$ cat src/rtl/xbar_master_interface.sv
// Crossbar port facing one outer AXI slave: round-robin AR/AW arbitration across master-side
// ports, W locked to the AW winner, pending FIFOs on every channel, R/B tagged by destination.

module xbar_mi_fifo #(
    parameter int WIDTH = 8,
    parameter int DEPTH = 8
) (
    input  logic             clk,
    input  logic             rst,
    input  logic             push,
    input  logic [WIDTH-1:0] din,
    input  logic             pop,
    output logic [WIDTH-1:0] dout,
    output logic             empty,
    output logic             full
);
    localparam int PW = (DEPTH > 1) ? $clog2(DEPTH) : 1;
    localparam int CW = $clog2(DEPTH + 1);

    logic [WIDTH-1:0] mem [DEPTH];
    logic [PW-1:0]    wr_ptr;
    logic [PW-1:0]    rd_ptr;
    logic [CW-1:0]    count;
    logic             do_push;
    logic             do_pop;

    assign empty   = (count == '0);
    assign full    = (count == CW'(DEPTH));
    // Push only against the fullness seen at the start of the cycle, even if a pop coincides.
    assign do_push = push && !full;
    assign do_pop  = pop && !empty;
    assign dout    = mem[rd_ptr];

    always_ff @(posedge clk) begin
        if (rst) begin
            wr_ptr <= '0;
            rd_ptr <= '0;
            count  <= '0;
        end else begin
            if (do_push) wr_ptr <= (wr_ptr == PW'(DEPTH - 1)) ? '0 : wr_ptr + PW'(1);
            if (do_pop)  rd_ptr <= (rd_ptr == PW'(DEPTH - 1)) ? '0 : rd_ptr + PW'(1);
            case ({do_push, do_pop})
                2'b10:   count <= count + CW'(1);
                2'b01:   count <= count - CW'(1);
                default: count <= count;
            endcase
        end
    end

    always_ff @(posedge clk) begin
        if (do_push) mem[wr_ptr] <= din;
    end
endmodule

module xbar_mi_rr_arb #(
    parameter int N  = 2,
    parameter int IW = 1
) (
    input  logic          clk,
    input  logic          rst,
    input  logic [N-1:0]  req,
    input  logic          en,
    output logic [N-1:0]  grant,
    output logic [IW-1:0] idx
);
    logic [IW-1:0] rr;
    logic [IW-1:0] cand;
    logic          found;

    function automatic logic [IW-1:0] wrap_add(input logic [IW-1:0] base, input int k);
        int s;
        s = int'(base) + k;
        if (s >= N) s = s - N;
        return IW'(s);
    endfunction

    // Search starts at rr, so the last winner has lowest priority next time.
    always_comb begin
        grant = '0;
        idx   = '0;
        found = 1'b0;
        cand  = '0;
        for (int k = 0; k < N; k++) begin
            cand = wrap_add(rr, k);
            if (en && !found && req[cand]) begin
                found       = 1'b1;
                grant[cand] = 1'b1;
                idx         = cand;
            end
        end
    end

    always_ff @(posedge clk) begin
        if (rst) begin
            rr <= '0;
        end else if (found) begin
            rr <= wrap_add(idx, 1);
        end
    end
endmodule

module xbar_master_interface #(
    parameter int ID_WIDTH          = 4,
    parameter int IDS_WIDTH         = 8,
    parameter int ADDR_WIDTH        = 32,
    parameter int LEN_WIDTH         = 4,
    parameter int SIZE_WIDTH        = 3,
    parameter int DATA_WIDTH        = 32,
    parameter int STRB_WIDTH        = 4,
    parameter int pending_depth     = 8,
    parameter int masters           = 2,
    parameter int i_am_slave_number = 0,
    localparam int MIW  = (masters > 1) ? $clog2(masters) : 1,
    localparam int AX_W = ID_WIDTH + ADDR_WIDTH + LEN_WIDTH + SIZE_WIDTH + 2,
    localparam int W_W  = DATA_WIDTH + STRB_WIDTH + 1,
    localparam int R_W  = ID_WIDTH + DATA_WIDTH + 3,
    localparam int B_W  = ID_WIDTH + 2
) (
    input  logic                    ACLK,
    input  logic                    ARESET,
    input  logic [masters-1:0]      ar_req,
    input  logic [masters*AX_W-1:0] ar_pld,
    output logic [masters-1:0]      ar_grant,
    input  logic [masters-1:0]      aw_req,
    input  logic [masters*AX_W-1:0] aw_pld,
    output logic [masters-1:0]      aw_grant,
    input  logic [masters-1:0]      w_req,
    input  logic [masters*W_W-1:0]  w_pld,
    output logic [masters-1:0]      w_grant,
    output logic                    w_lock,
    output logic                    r_empty,
    output logic [MIW-1:0]          r_dest_master,
    output logic [R_W-1:0]          r_pld,
    input  logic                    r_pop,
    output logic                    b_empty,
    output logic [MIW-1:0]          b_dest_master,
    output logic [B_W-1:0]          b_pld,
    input  logic                    b_pop,
    output logic [IDS_WIDTH-1:0]    ARID_S,
    output logic [ADDR_WIDTH-1:0]   ARADDR_S,
    output logic [LEN_WIDTH-1:0]    ARLEN_S,
    output logic [SIZE_WIDTH-1:0]   ARSIZE_S,
    output logic [1:0]              ARBURST_S,
    output logic                    ARVALID_S,
    input  logic                    ARREADY_S,
    input  logic [IDS_WIDTH-1:0]    RID_S,
    input  logic [DATA_WIDTH-1:0]   RDATA_S,
    input  logic [1:0]              RRESP_S,
    input  logic                    RLAST_S,
    input  logic                    RVALID_S,
    output logic                    RREADY_S,
    output logic [IDS_WIDTH-1:0]    AWID_S,
    output logic [ADDR_WIDTH-1:0]   AWADDR_S,
    output logic [LEN_WIDTH-1:0]    AWLEN_S,
    output logic [SIZE_WIDTH-1:0]   AWSIZE_S,
    output logic [1:0]              AWBURST_S,
    output logic                    AWVALID_S,
    input  logic                    AWREADY_S,
    output logic [DATA_WIDTH-1:0]   WDATA_S,
    output logic [STRB_WIDTH-1:0]   WSTRB_S,
    output logic                    WLAST_S,
    output logic                    WVALID_S,
    input  logic                    WREADY_S,
    input  logic [IDS_WIDTH-1:0]    BID_S,
    input  logic [1:0]              BRESP_S,
    input  logic                    BVALID_S,
    output logic                    BREADY_S
);
    // Handshake rule on every channel: a transfer happens in a cycle where valid (req / VALID /
    // !empty) and ready (grant / READY / pop) are both high; a held payload never changes.
    localparam int AXS_W = IDS_WIDTH + AX_W - ID_WIDTH;
    localparam int RQ_W  = MIW + R_W;
    localparam int BQ_W  = MIW + B_W;

    if (i_am_slave_number < 0 || IDS_WIDTH < ID_WIDTH + MIW) begin : g_cfg_check
        $error("xbar_master_interface: bad slave number or IDS_WIDTH too narrow");
    end

    typedef enum logic {W_IDLE, W_LOCKED} w_state_t;

    logic [MIW-1:0]   ar_idx;
    logic [MIW-1:0]   aw_idx;
    logic             aw_any;
    logic             ar_full, ar_empty, aw_full, aw_empty, w_full, w_empty;
    logic             r_full, b_full;
    logic [AXS_W-1:0] ar_din, ar_dout, aw_din, aw_dout;
    logic [W_W-1:0]   w_beat, w_dout;
    logic [RQ_W-1:0]  r_din, r_dout;
    logic [BQ_W-1:0]  b_din, b_dout;
    logic             r_keep, b_keep;
    w_state_t         w_state, w_state_next;
    logic [MIW-1:0]   w_owner;
    logic             w_push;

    // Slave-side ID = {zero-extended master index, master ID}.
    function automatic logic [AXS_W-1:0] widen_ax(input logic [AX_W-1:0] pld, input logic [MIW-1:0] m);
        logic [IDS_WIDTH-1:0] ids;
        ids                  = '0;
        ids[ID_WIDTH +: MIW] = m;
        ids[ID_WIDTH-1:0]    = pld[AX_W-1 -: ID_WIDTH];
        return {ids, pld[AX_W-ID_WIDTH-1:0]};
    endfunction

    xbar_mi_rr_arb #(.N(masters), .IW(MIW)) u_ar_arb (
        .clk(ACLK), .rst(ARESET), .req(ar_req), .en(!ar_full), .grant(ar_grant), .idx(ar_idx)
    );

    xbar_mi_rr_arb #(.N(masters), .IW(MIW)) u_aw_arb (
        .clk(ACLK), .rst(ARESET), .req(aw_req), .en(!aw_full && !w_lock), .grant(aw_grant), .idx(aw_idx)
    );

    assign ar_din = widen_ax(ar_pld[int'(ar_idx)*AX_W +: AX_W], ar_idx);
    assign aw_din = widen_ax(aw_pld[int'(aw_idx)*AX_W +: AX_W], aw_idx);
    assign aw_any = |aw_grant;

    xbar_mi_fifo #(.WIDTH(AXS_W), .DEPTH(pending_depth)) u_ar_fifo (
        .clk(ACLK), .rst(ARESET), .push(|ar_grant), .din(ar_din), .pop(ARVALID_S && ARREADY_S),
        .dout(ar_dout), .empty(ar_empty), .full(ar_full)
    );

    assign ARVALID_S = !ar_empty;
    assign {ARID_S, ARADDR_S, ARLEN_S, ARSIZE_S, ARBURST_S} = ar_dout;

    xbar_mi_fifo #(.WIDTH(AXS_W), .DEPTH(pending_depth)) u_aw_fifo (
        .clk(ACLK), .rst(ARESET), .push(aw_any), .din(aw_din), .pop(AWVALID_S && AWREADY_S),
        .dout(aw_dout), .empty(aw_empty), .full(aw_full)
    );

    assign AWVALID_S = !aw_empty;
    assign {AWID_S, AWADDR_S, AWLEN_S, AWSIZE_S, AWBURST_S} = aw_dout;

    // W ownership: an AW grant locks W to its master until that master's WLAST beat is taken,
    // which keeps W order at the slave identical to AW order.
    assign w_beat = w_pld[int'(w_owner)*W_W +: W_W];
    assign w_lock = (w_state == W_LOCKED);

    always_ff @(posedge ACLK) begin
        if (ARESET) begin
            w_state <= W_IDLE;
            w_owner <= '0;
        end else begin
            w_state <= w_state_next;
            if (aw_any) w_owner <= aw_idx;
        end
    end

    always_comb begin
        w_state_next = w_state;
        w_push       = 1'b0;
        w_grant      = '0;
        case (w_state)
            W_IDLE: begin
                if (aw_any) w_state_next = W_LOCKED;
            end
            W_LOCKED: begin
                w_push           = w_req[w_owner] && !w_full;
                w_grant[w_owner] = w_push;
                if (w_push && w_beat[0]) w_state_next = W_IDLE;
            end
            default: w_state_next = W_IDLE;
        endcase
    end

    xbar_mi_fifo #(.WIDTH(W_W), .DEPTH(pending_depth)) u_w_fifo (
        .clk(ACLK), .rst(ARESET), .push(w_push), .din(w_beat), .pop(WVALID_S && WREADY_S),
        .dout(w_dout), .empty(w_empty), .full(w_full)
    );

    assign WVALID_S = !w_empty;
    assign {WDATA_S, WSTRB_S, WLAST_S} = w_dout;

    // Returns whose master prefix names no real port are absorbed but never queued.
    assign r_keep   = int'(RID_S[IDS_WIDTH-1:ID_WIDTH]) < masters;
    assign RREADY_S = !r_full;
    assign r_din    = {RID_S[ID_WIDTH +: MIW], RID_S[ID_WIDTH-1:0], RDATA_S, RRESP_S, RLAST_S};

    xbar_mi_fifo #(.WIDTH(RQ_W), .DEPTH(pending_depth)) u_r_fifo (
        .clk(ACLK), .rst(ARESET), .push(RVALID_S && RREADY_S && r_keep), .din(r_din), .pop(r_pop),
        .dout(r_dout), .empty(r_empty), .full(r_full)
    );

    assign {r_dest_master, r_pld} = r_dout;

    assign b_keep   = int'(BID_S[IDS_WIDTH-1:ID_WIDTH]) < masters;
    assign BREADY_S = !b_full;
    assign b_din    = {BID_S[ID_WIDTH +: MIW], BID_S[ID_WIDTH-1:0], BRESP_S};

    xbar_mi_fifo #(.WIDTH(BQ_W), .DEPTH(pending_depth)) u_b_fifo (
        .clk(ACLK), .rst(ARESET), .push(BVALID_S && BREADY_S && b_keep), .din(b_din), .pop(b_pop),
        .dout(b_dout), .empty(b_empty), .full(b_full)
    );

    assign {b_dest_master, b_pld} = b_dout;
endmodule

$ cat config.mk
export PLATFORM = ihp-sg13g2
export DESIGN_NAME = xbar_master_interface
export DESIGN_NICKNAME = d
export VERILOG_FILES = /design/src/rtl/xbar_master_interface.sv
export SDC_FILE = /design/constraint.sdc
export NUM_CORES = 1
export LEC_CHECK = 0
export ABC_AREA = 1
export BUFFER_PORTS_ARGS = -buffer_cell sg13g2_buf_2
export CAP_MARGIN = 10
export CORE_ASPECT_RATIO = 0.5
export CORE_UTILIZATION = 60
export DETAILED_ROUTE_END_ITERATION = 16
export PLACE_DENSITY = 0.82
export RECOVER_POWER = 50
export SETUP_SLACK_MARGIN = 0.4
export SYNTH_ARGS = -nofsm -noshare
export SYNTH_HDL_FRONTEND = slang
export SYNTH_SLANG_ARGS = --single-unit
$ cat constraint.sdc
create_clock -name ACLK -period 1.6 [get_ports ACLK]
set_input_delay 0.16 -clock ACLK [delete_from_list [all_inputs] [get_ports ACLK]]
set_output_delay 0.16 -clock ACLK [all_outputs]
set_load 0.005 [all_outputs]
* Word-level counts from Yosys, hierarchy flattened *
Memory sizes are Yosys's and may differ from the RTL's. A register that Yosys moved wholly into a read port is not among the register bits.
Index checks and enable logic that the tools add are counted.

word-level totals
  memories kept = 5
  bits in registers = 54
  RAM bits = 1408
  output and inout port bits = 196
  word-level logic and storage cells = 241

cells by class
  shift-type cells = 3
  mux-type cells = 78
  $lt $le $gt $ge = 18
  multipliers = 3
  bitwise logic cells = 4
  equality and inequality tests = 25
  reduce and logical (&&, ||, !) cells = 56
  add/sub/neg operators = 30

memories
  memory         words  bits a word  read ports  clocked after memory_dff  wr ports  line  RTL
  u_ar_fifo.mem  8      46           1           1                         1         20    logic [WIDTH-1:0] mem [DEPTH];
  u_aw_fifo.mem  8      46           1           1                         1         20
  u_r_fifo.mem   8      40           1           1                         1         20
  u_w_fifo.mem   8      37           1           1                         1         20
  u_b_fifo.mem   8      7            1           1                         1         20

operator list
  kind                                                                          number
  90-bit by 8-bit indexed part select with 45-bit output                        2
  74-bit by 8-bit indexed part select with 37-bit output                        1
  3-bit two-way mux                                                             20
  1-bit two-way mux                                                             42
  4-bit one-hot mux with 2 select lines                                         5
  1-bit logical AND                                                             31
  3-bit by 1-bit adder with 3-bit output, second input constant                 10
  3-bit equality test, second input constant                                    10
  1-bit by 6-bit multiplier with 7-bit output, second input constant            3
  4-bit by 1-bit adder with 4-bit output, second input constant                 5
  4-bit equality test, second input constant                                    5
  4-bit logical NOT                                                             5
  4-bit by 1-bit subtractor with 4-bit output, second input constant            5
  1-bit logical NOT                                                             13
  2-bit by 1-bit equality test with 1-bit output, second input constant         5
  2-bit equality test, second input constant                                    5
  1-bit by 2-bit less-than comparator with 1-bit output, second input constant  5
  2-bit two-way mux                                                             5
  2-bit nonzero test                                                            5
  1-bit by 1-bit adder with 2-bit output, second input constant                 4
  2-bit greater-or-equal comparator, second input constant                      4
  4-bit by 2-bit less-than comparator with 1-bit output, second input constant  2
  1-bit subtractor, second input constant                                       6
  1-bit demux with 1-bit select                                                 5
  7 further kinds                                                               14

* Depth between registers and ports, before layout *
Gate-level depths: netlist (run 1).

  depth in word-level cells = 14
  depth in mapped cells = 16

* By module *
Synthesis (run 1) repeated with hierarchy kept, for this count alone.

second synthesis, totals
  cell total of the unflattened synthesis = 8656
  area, all modules = 138579.2 µm²

modules (own cells, without submodules)
  module                        instances  area each (µm²)  cells each
  xbar_mi_fifo (u_ar_fifo ...)  2          35705.5          2269
  xbar_mi_fifo (u_r_fifo)       1          30364.6          1829
  xbar_mi_fifo (u_w_fifo)       1          27129.7          1695
  xbar_mi_fifo (u_b_fifo)       1          6259.2           387
  xbar_master_interface         1          3109.9           181
  xbar_mi_rr_arb                2          152.4            13

* Worst setup path before layout (run 1) *
No wires, ideal clock.

  kind = flip-flop to flip-flop
  start = reg w_owner
  end = mem u_w_fifo.mem[7][28] in the netlist's numbering
  arrival time = 1220 ps
  stages on the path, launching flop included = 14
  data required time = 1478 ps
  path buffers = 5
  path slack = 258 ps
  path through = dfrbpq_1 -> buf_8 -> o21ai_1 -> nand3_1 -> buf_4 -> nor2_2 -> inv_2 -> nor2_2 -> inv_2 -> nor2_2 -> buf_8 -> buf_16 -> buf_8 -> mux2_1

on the way
  cells in the longest elaborated chain, start to end = 7
  elaborated cells between the ends (all ways) = 9
  classes of those cells = mul: 1; shift: 1; mux: 5; reduce/logical: 2

RTL lines
  element                                                                                              line  RTL
  start: declaration                                                                                   192   logic [MIW-1:0] w_owner;
  start signal: assignment                                                                             243   if (aw_any) w_owner <= aw_idx;
  parallel branches: the longest is 7 deep, another holds 1-bit by 6-bit multiplier with 7-bit output  -
  end: declaration                                                                                     20

Parallel ways; which one is timed is not known. The select of a mux whose other input is x is not followed.

* Worst setup path after layout (run 1) *
  start = reg w_owner
  end = mem u_w_fifo.mem[4][22] in the netlist's numbering

Same word-level chain as after synthesis.

==> flow_summary.yaml, run 1 <==
finish:
  drive_gt1_share_pct: 19.4
  instances_no_fill: 10600
  fin_nets: 10900
  multi_input_area_um2: 48100
  mostFrequentLayoutCell: "tiehi"
  seqCellArea_um2: 72400
  n_fill_cell: 6706
  n_antenna_cell: 0
  layout_common_cells: "tiehi (1477), dfrbpq_1 (1464), o21ai_1 (1343)"
  area_delta_synth_final_pct: 33.8
timing:
  timing.fmax_mhz: 536
  setup_ws_ns: -0.265
  maxSlewViolCount: 0
  grt_setup_unrepaired: "yes"
  hold_viol: 0
  holdWs_ns: 0.0686
  max-slew-margin-rel_pct: 84.2
  setup_violations: 760
  drv_fanout: 1
  clock_skew_ns: 0.0161
  worst_pin_slew_ns: 0.397
  fin_crit_ns: 1.86
  post-route-period-util_pct: 117
  fin_setup_tns_ns: -64.94
die:
  die_area_um2: 256000
  core_um2: 218000
  n_tap_cell: 0
  die_w_um: 698
  rows: 87
  num_io_pins: 518
  die_h_um: 367
  start_util_pct: 60.6
clock_network:
  clock-sinks: 1477
  htreeDepth: 5
  clk_latency_ns: 0.44
  cts_root_buf: "buf_16"
  clkTransAtPathRegs_ns: 0.03
  numCtsBuffers: 234
  cts_buffer_depth: 4
  postCtsHoldBufs: 125
  cts_tree: "done"
critical_path:
  worstPathRequired_ns: 1.90
  worstSetupEndpoint: "u_w_fifo.mem[4][22]"
  r2r_start: "w_owner"
  cpMostUsedCell: "buf_1"
  reg2reg_depth: 13
  cpMaxStageDelayCell: "dfrbpq_2"
  worst_setup_path_end_kind: "flip-flop"
  cp_cell_sequence: "nand2_2 -> o21ai_1 -> buf_4 -> nand3_1 -> buf_1 -> buf_2 -> buf_1 -> nor4_2 -> buf_8 -> buf_1 -> buf_1 -> nand2_1 -> o21ai_1"
  cp.arrival_ns: 2.16
  cp-startpoint: "w_owner"
  path_max_fanout: 6
  path_buf_inv: 7
  critPathTopFamily: "buffers and inverters"
  cp-start-kind: "flip-flop"
  reg2reg_to: "u_w_fifo.mem[4][22]"
  cp_num_cells: 13
  slowest_delay_ns: 0.23
  path_class: "reg -> reg"
  r2r_setup_slack_ns: -0.26
run_status:
  violations: "max-fanout violations, negative setup slack"
  status: "complete, but fails checks"
pwr:
  netSwitchingFraction_pct: 24.1
  cellLeakagePower_nw: 4520
  clkPwrFrac_pct: 27.2
  internal-power_w: 0.0944
  pwr_density_cell_nw_per_um2: 704
  seqPwrFrac_pct: 51.2
  vdd_ir_drop_max_mv: 28.0
  p_sw_w: 0.0299
  combPwrFrac_pct: 21.6
routing:
  routed_via_density: 6.44
  postRouteAntennaNets: 0
  initialDrtViolationCount: 6667
  wire_per_inst_um: 32.4
  routed_wl_um: 342000
  dr.pass1.iters: 5
  num_vias: 68000
  drc: 0
hold_path:
  hp-class: "in -> reg"
placement:
  place_congestion: 0.498
  numPortBuffers: 511
  dp.final_hpwl_um: 193000
  dp.cells: 9973
global_routing:
  grt_pass1_wl_um: 457000
  grt_pass1_vias: 62400
  antenna_found_initial: 1
  grt_max_degree: 17
  metal2_usage_pct: 39.2
  grt-busiest-layer: "Metal2"
  grt_util_metal4_pct: 1.41
  grt_usage_pct: 14.7
  grtUsagemetal3_pct: 20.1
  overflow: 0
logic_synthesis:
  synth_seq_area_share_pct: 54.8
  synthFlopType: "dfrbpq_1"
  yosys_warnings: 1
  yosysUniqueCellTypes: 34
  syn_inst: 7760
  synth_area_um2: 132000
  ys_ff_latch: 1477
  avgSynthCellArea_um2: 17.0
job:
  cap_viol_max_count: 0
==> metrics by stage <==
step	worst slack [ns]	total power, W	utilization [%]	cell area [um2]
floorplan	0.287	0.0780	-	145000
global placement	-0.353	0.0856	69.0	151000
detailed placement	-0.388	0.0867	69.0	151000
CTS	-0.200	0.121	79.1	172000
global route	-0.394	0.128	81.0	177000
finish	-0.265	0.124	81.0	177000
==> layer usage <==
| layer | part of all wire [%] | wire (um) |
|---|---|---|
| Metal5 | 0.10 | 341 |
| Metal4 | 12 | 39700 |
| Metal3 | 36 | 124000 |
| Metal2 | 52 | 178000 |
==> power by group through the flow <==
stage / clock network (W) / logic, W / registers (W)
2_1_floorplan: 0 / 0.0155 / 0.0626
3_3_place_gp: 0 / 0.0224 / 0.0632
3_5_place_dp: 0 / 0.0232 / 0.0635
4_1_cts: 0.0333 / 0.0247 / 0.0633
5_1_grt: 0.0351 / 0.0291 / 0.0641
6_report: 0.0338 / 0.0269 / 0.0636
==> tightest hold or removal path, cell delays in order <==
cell	delay, ns
buf_2	0.09
inv_4	0.03
nor3_1	0.07
a21oi_1	0.07
nor2_1	0.05
==> what timing repair did <==
item / 4_1_cts / 5_1_grt
endpoints found under the hold margin: 526 / 1
resized for setup: 989 / 400
setup buffers: 140 / 79
setup endpoints to repair: 1627 / 1646
pin swaps: 246 / 287
==> synth_stat cells, drive strengths merged, types with 2 or more instances <==
library cell	count	area share (%)
dfrbpq	1477	55
o21ai	1343	9.2
nand2	1156	6.4
inv	830	3.4
buf	790	6.5
a21oi	709	4.9
mux2	632	8.7
a22oi	341	2.8
nor2	206	1.2
nand2b	170	1.2
nor3	52	0.44
nor2b	14	0.096
nand3	11	0.076
nor4	11	0.14
xnor2	6	0.066
nand4	4	0.033
and2	2	0.014
==> flip-flops by register name, indices dropped and copies added (netlist names), 56 cells and up, named ones only <==
signal         flops
u_ar_fifo.mem    368
u_r_fifo.mem     320
u_b_fifo.mem      56
u_aw_fifo.mem    368
u_w_fifo.mem     296
==> final cells by class <==
cell class / count / share of cell area [%]
Timing Repair Buffer: 1866 / 16.9
Tie cell: 1483 / 6.09
Multi-Input combinational cell: 4661 / 27.2
Inverter: 830 / 2.61
Sequential cell: 1477 / 41.0
Clock buffer: 242 / 6.20
==> cells by family (layout without fill, tap and decap cells) <==
family                 after synthesis  after routing  share of synthesized area [%]
multiplexers                       632            632                           8.69
buffers and inverters             1620           2938                           9.91
flip-flops                        1477           1477                           54.8
AO/OA/AOI/OAI                     2395           2395                           16.9
XOR/XNOR                             6              6                         0.0660
other                                2           1483                         0.0110
AND/OR/NAND/NOR                   1628           1628                           9.56
==> how the worst min path moves through the flow <==
| stage | cells after the start | end | slack [ns] | from |
|---|---|---|---|---|
| after floorplan | 1 | flip-flop | 0.26 | u_w_fifo.rd_ptr[2] |
| after global placement | 1 | flip-flop | 0.27 | u_aw_fifo.rd_ptr[2] |
| after detailed placement | 1 | u_ar_fifo.rd_ptr[2] | 0.28 | u_ar_fifo.rd_ptr[2] |
| after CTS | 5 | u_aw_arb.rr | -0.05 | aw_req[0] |
| after global routing | 5 | u_aw_arb.rr | -0.04 | aw_req[0] |
| final | 5 | u_aw_arb.rr | 0.07 | aw_req[0] |
Note: power is estimated with default switching activity, not from simulation.
==> run 2: changes to the inputs <==
--- a/config.mk
+++ b/config.mk
@@ -5,7 +5,6 @@
 export SDC_FILE = /design/constraint.sdc
 export NUM_CORES = 1
 export LEC_CHECK = 0
-export ABC_AREA = 1
 export BUFFER_PORTS_ARGS = -buffer_cell sg13g2_buf_2
 export CAP_MARGIN = 10
 export CORE_ASPECT_RATIO = 0.5
==> run 2 against run 1 <==
Net effect:
- the run still ends with max-fanout violations, negative setup slack unresolved
- non-clock buffer count decreased by 386
- synthesized cell count shrank 32%
- core utilization shrank 4.5 points
- critical endpoint is now u_aw_fifo.mem[1][41]
- largest power group unchanged
- register-to-register slack better by 0.14 ns
==> flow_summary.yaml, run 2 <==
logic_synthesis:
  synthFlopType: "dfrbpq_1"
  synth_comb_area_leader: "multiplexers"
  syn_inst: 5254
  synth_seq_area_share_pct: 56.4
  yosysMostFrequentCell: "dfrbpq_1"
  avgSynthCellArea_um2: 24.4
  synth_xor_area_share_pct: 0.351
  synth_area_um2: 128000
  yosysUniqueCellTypes: 39
  yosys.area_share.simple_pct: 5.95
  synth_compound_area_share_pct: 5.90
  synth_common_cells: "dfrbpq_1 (1477), mux2_1 (923), nand2_1 (692), o21ai_1 (691), mux4_1 (352)"
  netlist_top_cells_area: "dfrbpq_1 (56%), mux2_1 (13%), mux4_1 (10%)"
  muxShareOfSynthArea_pct: 24.1
  synth_top_area_share_pct: 56.4
  synth_area_leader_cell: "dfrbpq_1"
  ys_ff_latch: 1477
  yosys_warnings: 1
critical_path:
  worstPathRequired_ns: 1.90
  r2r_setup_slack_ns: -0.12
  cpMostUsedCell: "buf_1"
  cpMaxStageDelayCell: "dfrbpq_1"
  path_max_fanout: 7
  worst_setup_path_end_kind: "flip-flop"
  critPathTopFamily: "buffers and inverters"
  slowest_delay_ns: 0.19
  path_buf_inv: 9
  cp-start-kind: "flip-flop"
  cp-startpoint: "u_aw_fifo.count[2]"
  reg2reg_to: "u_aw_fifo.mem[1][41]"
  cp_cell_sequence: "nor3_1 -> buf_1 -> a221oi_1 -> buf_4 -> buf_1 -> buf_2 -> buf_1 -> nand3_1 -> buf_2 -> buf_16 -> buf_8 -> buf_8 -> nand2_1 -> o21ai_1"
  cp_num_cells: 14
  reg2reg_depth: 14
  r2r_start: "u_aw_fifo.count[2]"
  cp.arrival_ns: 2.03
  worstSetupEndpoint: "u_aw_fifo.mem[1][41]"
  path_class: "reg -> reg"
finish:
  mostFrequentLayoutCell: "tiehi"
  multi_input_area_um2: 46900
  fin_nets: 8141
  n_fill_cell: 6871
  area_delta_synth_final_pct: 26.8
  seqCellArea_um2: 72400
  top_regs: "u_ar_fifo.mem: 368 flops, u_aw_fifo.mem: 368 flops, u_r_fifo.mem: 320 flops"
  utilization_pct: 76.6
  layout_common_cells: "tiehi (1477), dfrbpq_1 (1455), mux2_1 (885)"
  n_antenna_cell: 0
  drive_gt1_share_pct: 18.9
routing:
  num_vias: 51600
  wirelength_metal2_um: 156000
  wire_per_inst_um: 37.3
  routed_via_density: 6.60
  dr.pass1.iters: 8
  routed_wl_um: 292000
  routed-wl-metal3_um: 107000
  drc: 0
  maxUsedRoutingLayer: "Metal5"
  initialDrtViolationCount: 4136
  wl_metal4_um: 28200
  postRouteAntennaNets: 0
die:
  die_h_um: 362
  start_util_pct: 60.4
  num_io_pins: 518
  n_tap_cell: 0
  die_area_um2: 250000
  rows: 86
  core_um2: 213000
  die_w_um: 689
timing:
  timing.fmax_mhz: 580
  drv_fanout: 1
  max-slew-margin-rel_pct: 72.3
  post-route-period-util_pct: 108
  hold_viol: 0
  setup_ws_ns: -0.125
  grt_setup_unrepaired: "yes"
  clock_skew_ns: 0.0215
  fin_crit_ns: 1.72
  maxSlewViolCount: 0
  worst_pin_slew_ns: 0.695
  setup_violations: 162
clock_network:
  htreeDepth: 5
  cts_tree: "done"
  clk_latency_ns: 0.44
  numCtsBuffers: 234
  cts_root_buf: "buf_16"
  clock-sinks: 1477
  clkTransAtPathRegs_ns: 0.03
  cts_buffer_depth: 4
global_routing:
  grt_pass1_wl_um: 396000
  grt_usage_pct: 13.1
  grt_pass1_vias: 51000
  antenna_found_initial: 1
  overflow: 0
  grt_max_degree: 17
hold_path:
  hp-class: "in -> reg"
  worstHoldStart: "aw_pld[75]"
placement:
  dp.final_hpwl_um: 177000
  dp_slack_ns: -0.0814
  place_congestion: 0.503
  numPortBuffers: 511
pwr:
  cellLeakagePower_nw: 4780
  vdd_ir_drop_max_mv: 23.4
  pwr_density_cell_nw_per_um2: 685
run_status:
  violations: "max-fanout violations, negative setup slack"
  status: "complete, but fails checks"
job:
  cap_viol_max_count: 0
## run 2: cell types whose count changed after synthesis, moves of 49 or more
| cell | before | now |
|---|---|---|
| a22oi_1 | 341 | 4 |
| inv_1 | 820 | 20 |
| mux4_1 | 0 | 352 |
| mux2_1 | 632 | 923 |
| buf_1 | 454 | 205 |
| o21ai_1 | 1343 | 691 |
| nand2b_1 | 170 | 16 |
| a21oi_1 | 705 | 70 |
| buf_8 | 98 | 194 |
| and2_1 | 2 | 51 |
| nand2_1 | 1140 | 692 |
| nor2_1 | 190 | 59 |
## run 2: logic make-up after synthesis
family,count (synthesis)
flip-flops,1477
multiplexers,1315
AND/OR/NAND/NOR,967
AO/OA/AOI/OAI,809
buffers and inverters,653
XOR/XNOR,31
other,2
## run 2: metrics by stage
step	area (um2)	std cells	TNS, ns	total power, W	hold WS (ns)
3_3_place_gp	141000	7274	-0.384	0.0746	0.270
6_report	163000	7825	-5.34	0.112	0.107
5_1_grt	163000	7825	-50.44	0.114	0.00860
4_1_cts	159000	7764	-10.0	0.109	0.000180
2_1_floorplan	139000	6735	0	0.0710	0.262
3_5_place_dp	141000	7276	-1.25	0.0755	0.276
## run 2: timing repair
item / CTS / global route
hold buffers: 140 / 2
gates resized for setup: 453 / 336
setup endpoints to repair: 1601 / 1610
setup buffers: 106 / 59
pin swaps: 35 / 40
hold endpoints to repair: 721 / 10
## run 2: routing by layer
layer	vias to the layer above	track usage, %
Metal1	23800	-
Metal5	-	0
Metal3	2848	18.1
Metal4	61	1.47
Metal2	24900	34.5
## run 2: power breakdown
group,switching [W],internal [W]
sequential,0.00298,0.0595
clock,0.0116,0.0220
combinational,0.00715,0.00831
total,0.0217,0.0898
## run 2: how the worst min path moves through the flow
stage	end	slack (ns)	depth (start not counted)
finish	u_aw_fifo.mem[6][30]	0.11	5
global route	u_ar_fifo.mem[4][1]	0.009	3
CTS	u_ar_fifo.mem[5][26]	0.0002	3
detailed placement	u_w_fifo.mem[4][23]	0.28	2
global placement	u_aw_fifo.mem[6][29]	0.27	2
floorplan	u_aw_fifo.mem[0][10]	0.26	2
## run 2: tightest hold or removal path, delay by kind of cell
kind	cells	cell delay, ns
buf+inv	2	0.15
simple gates	1	0.07
compound gates	2	0.11
## run 2: final cells by class
cell class              instances  area share (%)
tie cells                    1483            6.61
clock buffers                 242            6.73
multi-input cells            3122            28.8
inverters                      21          0.0858
flip-flops and latches       1477            44.5
repair buffers               1480            13.3
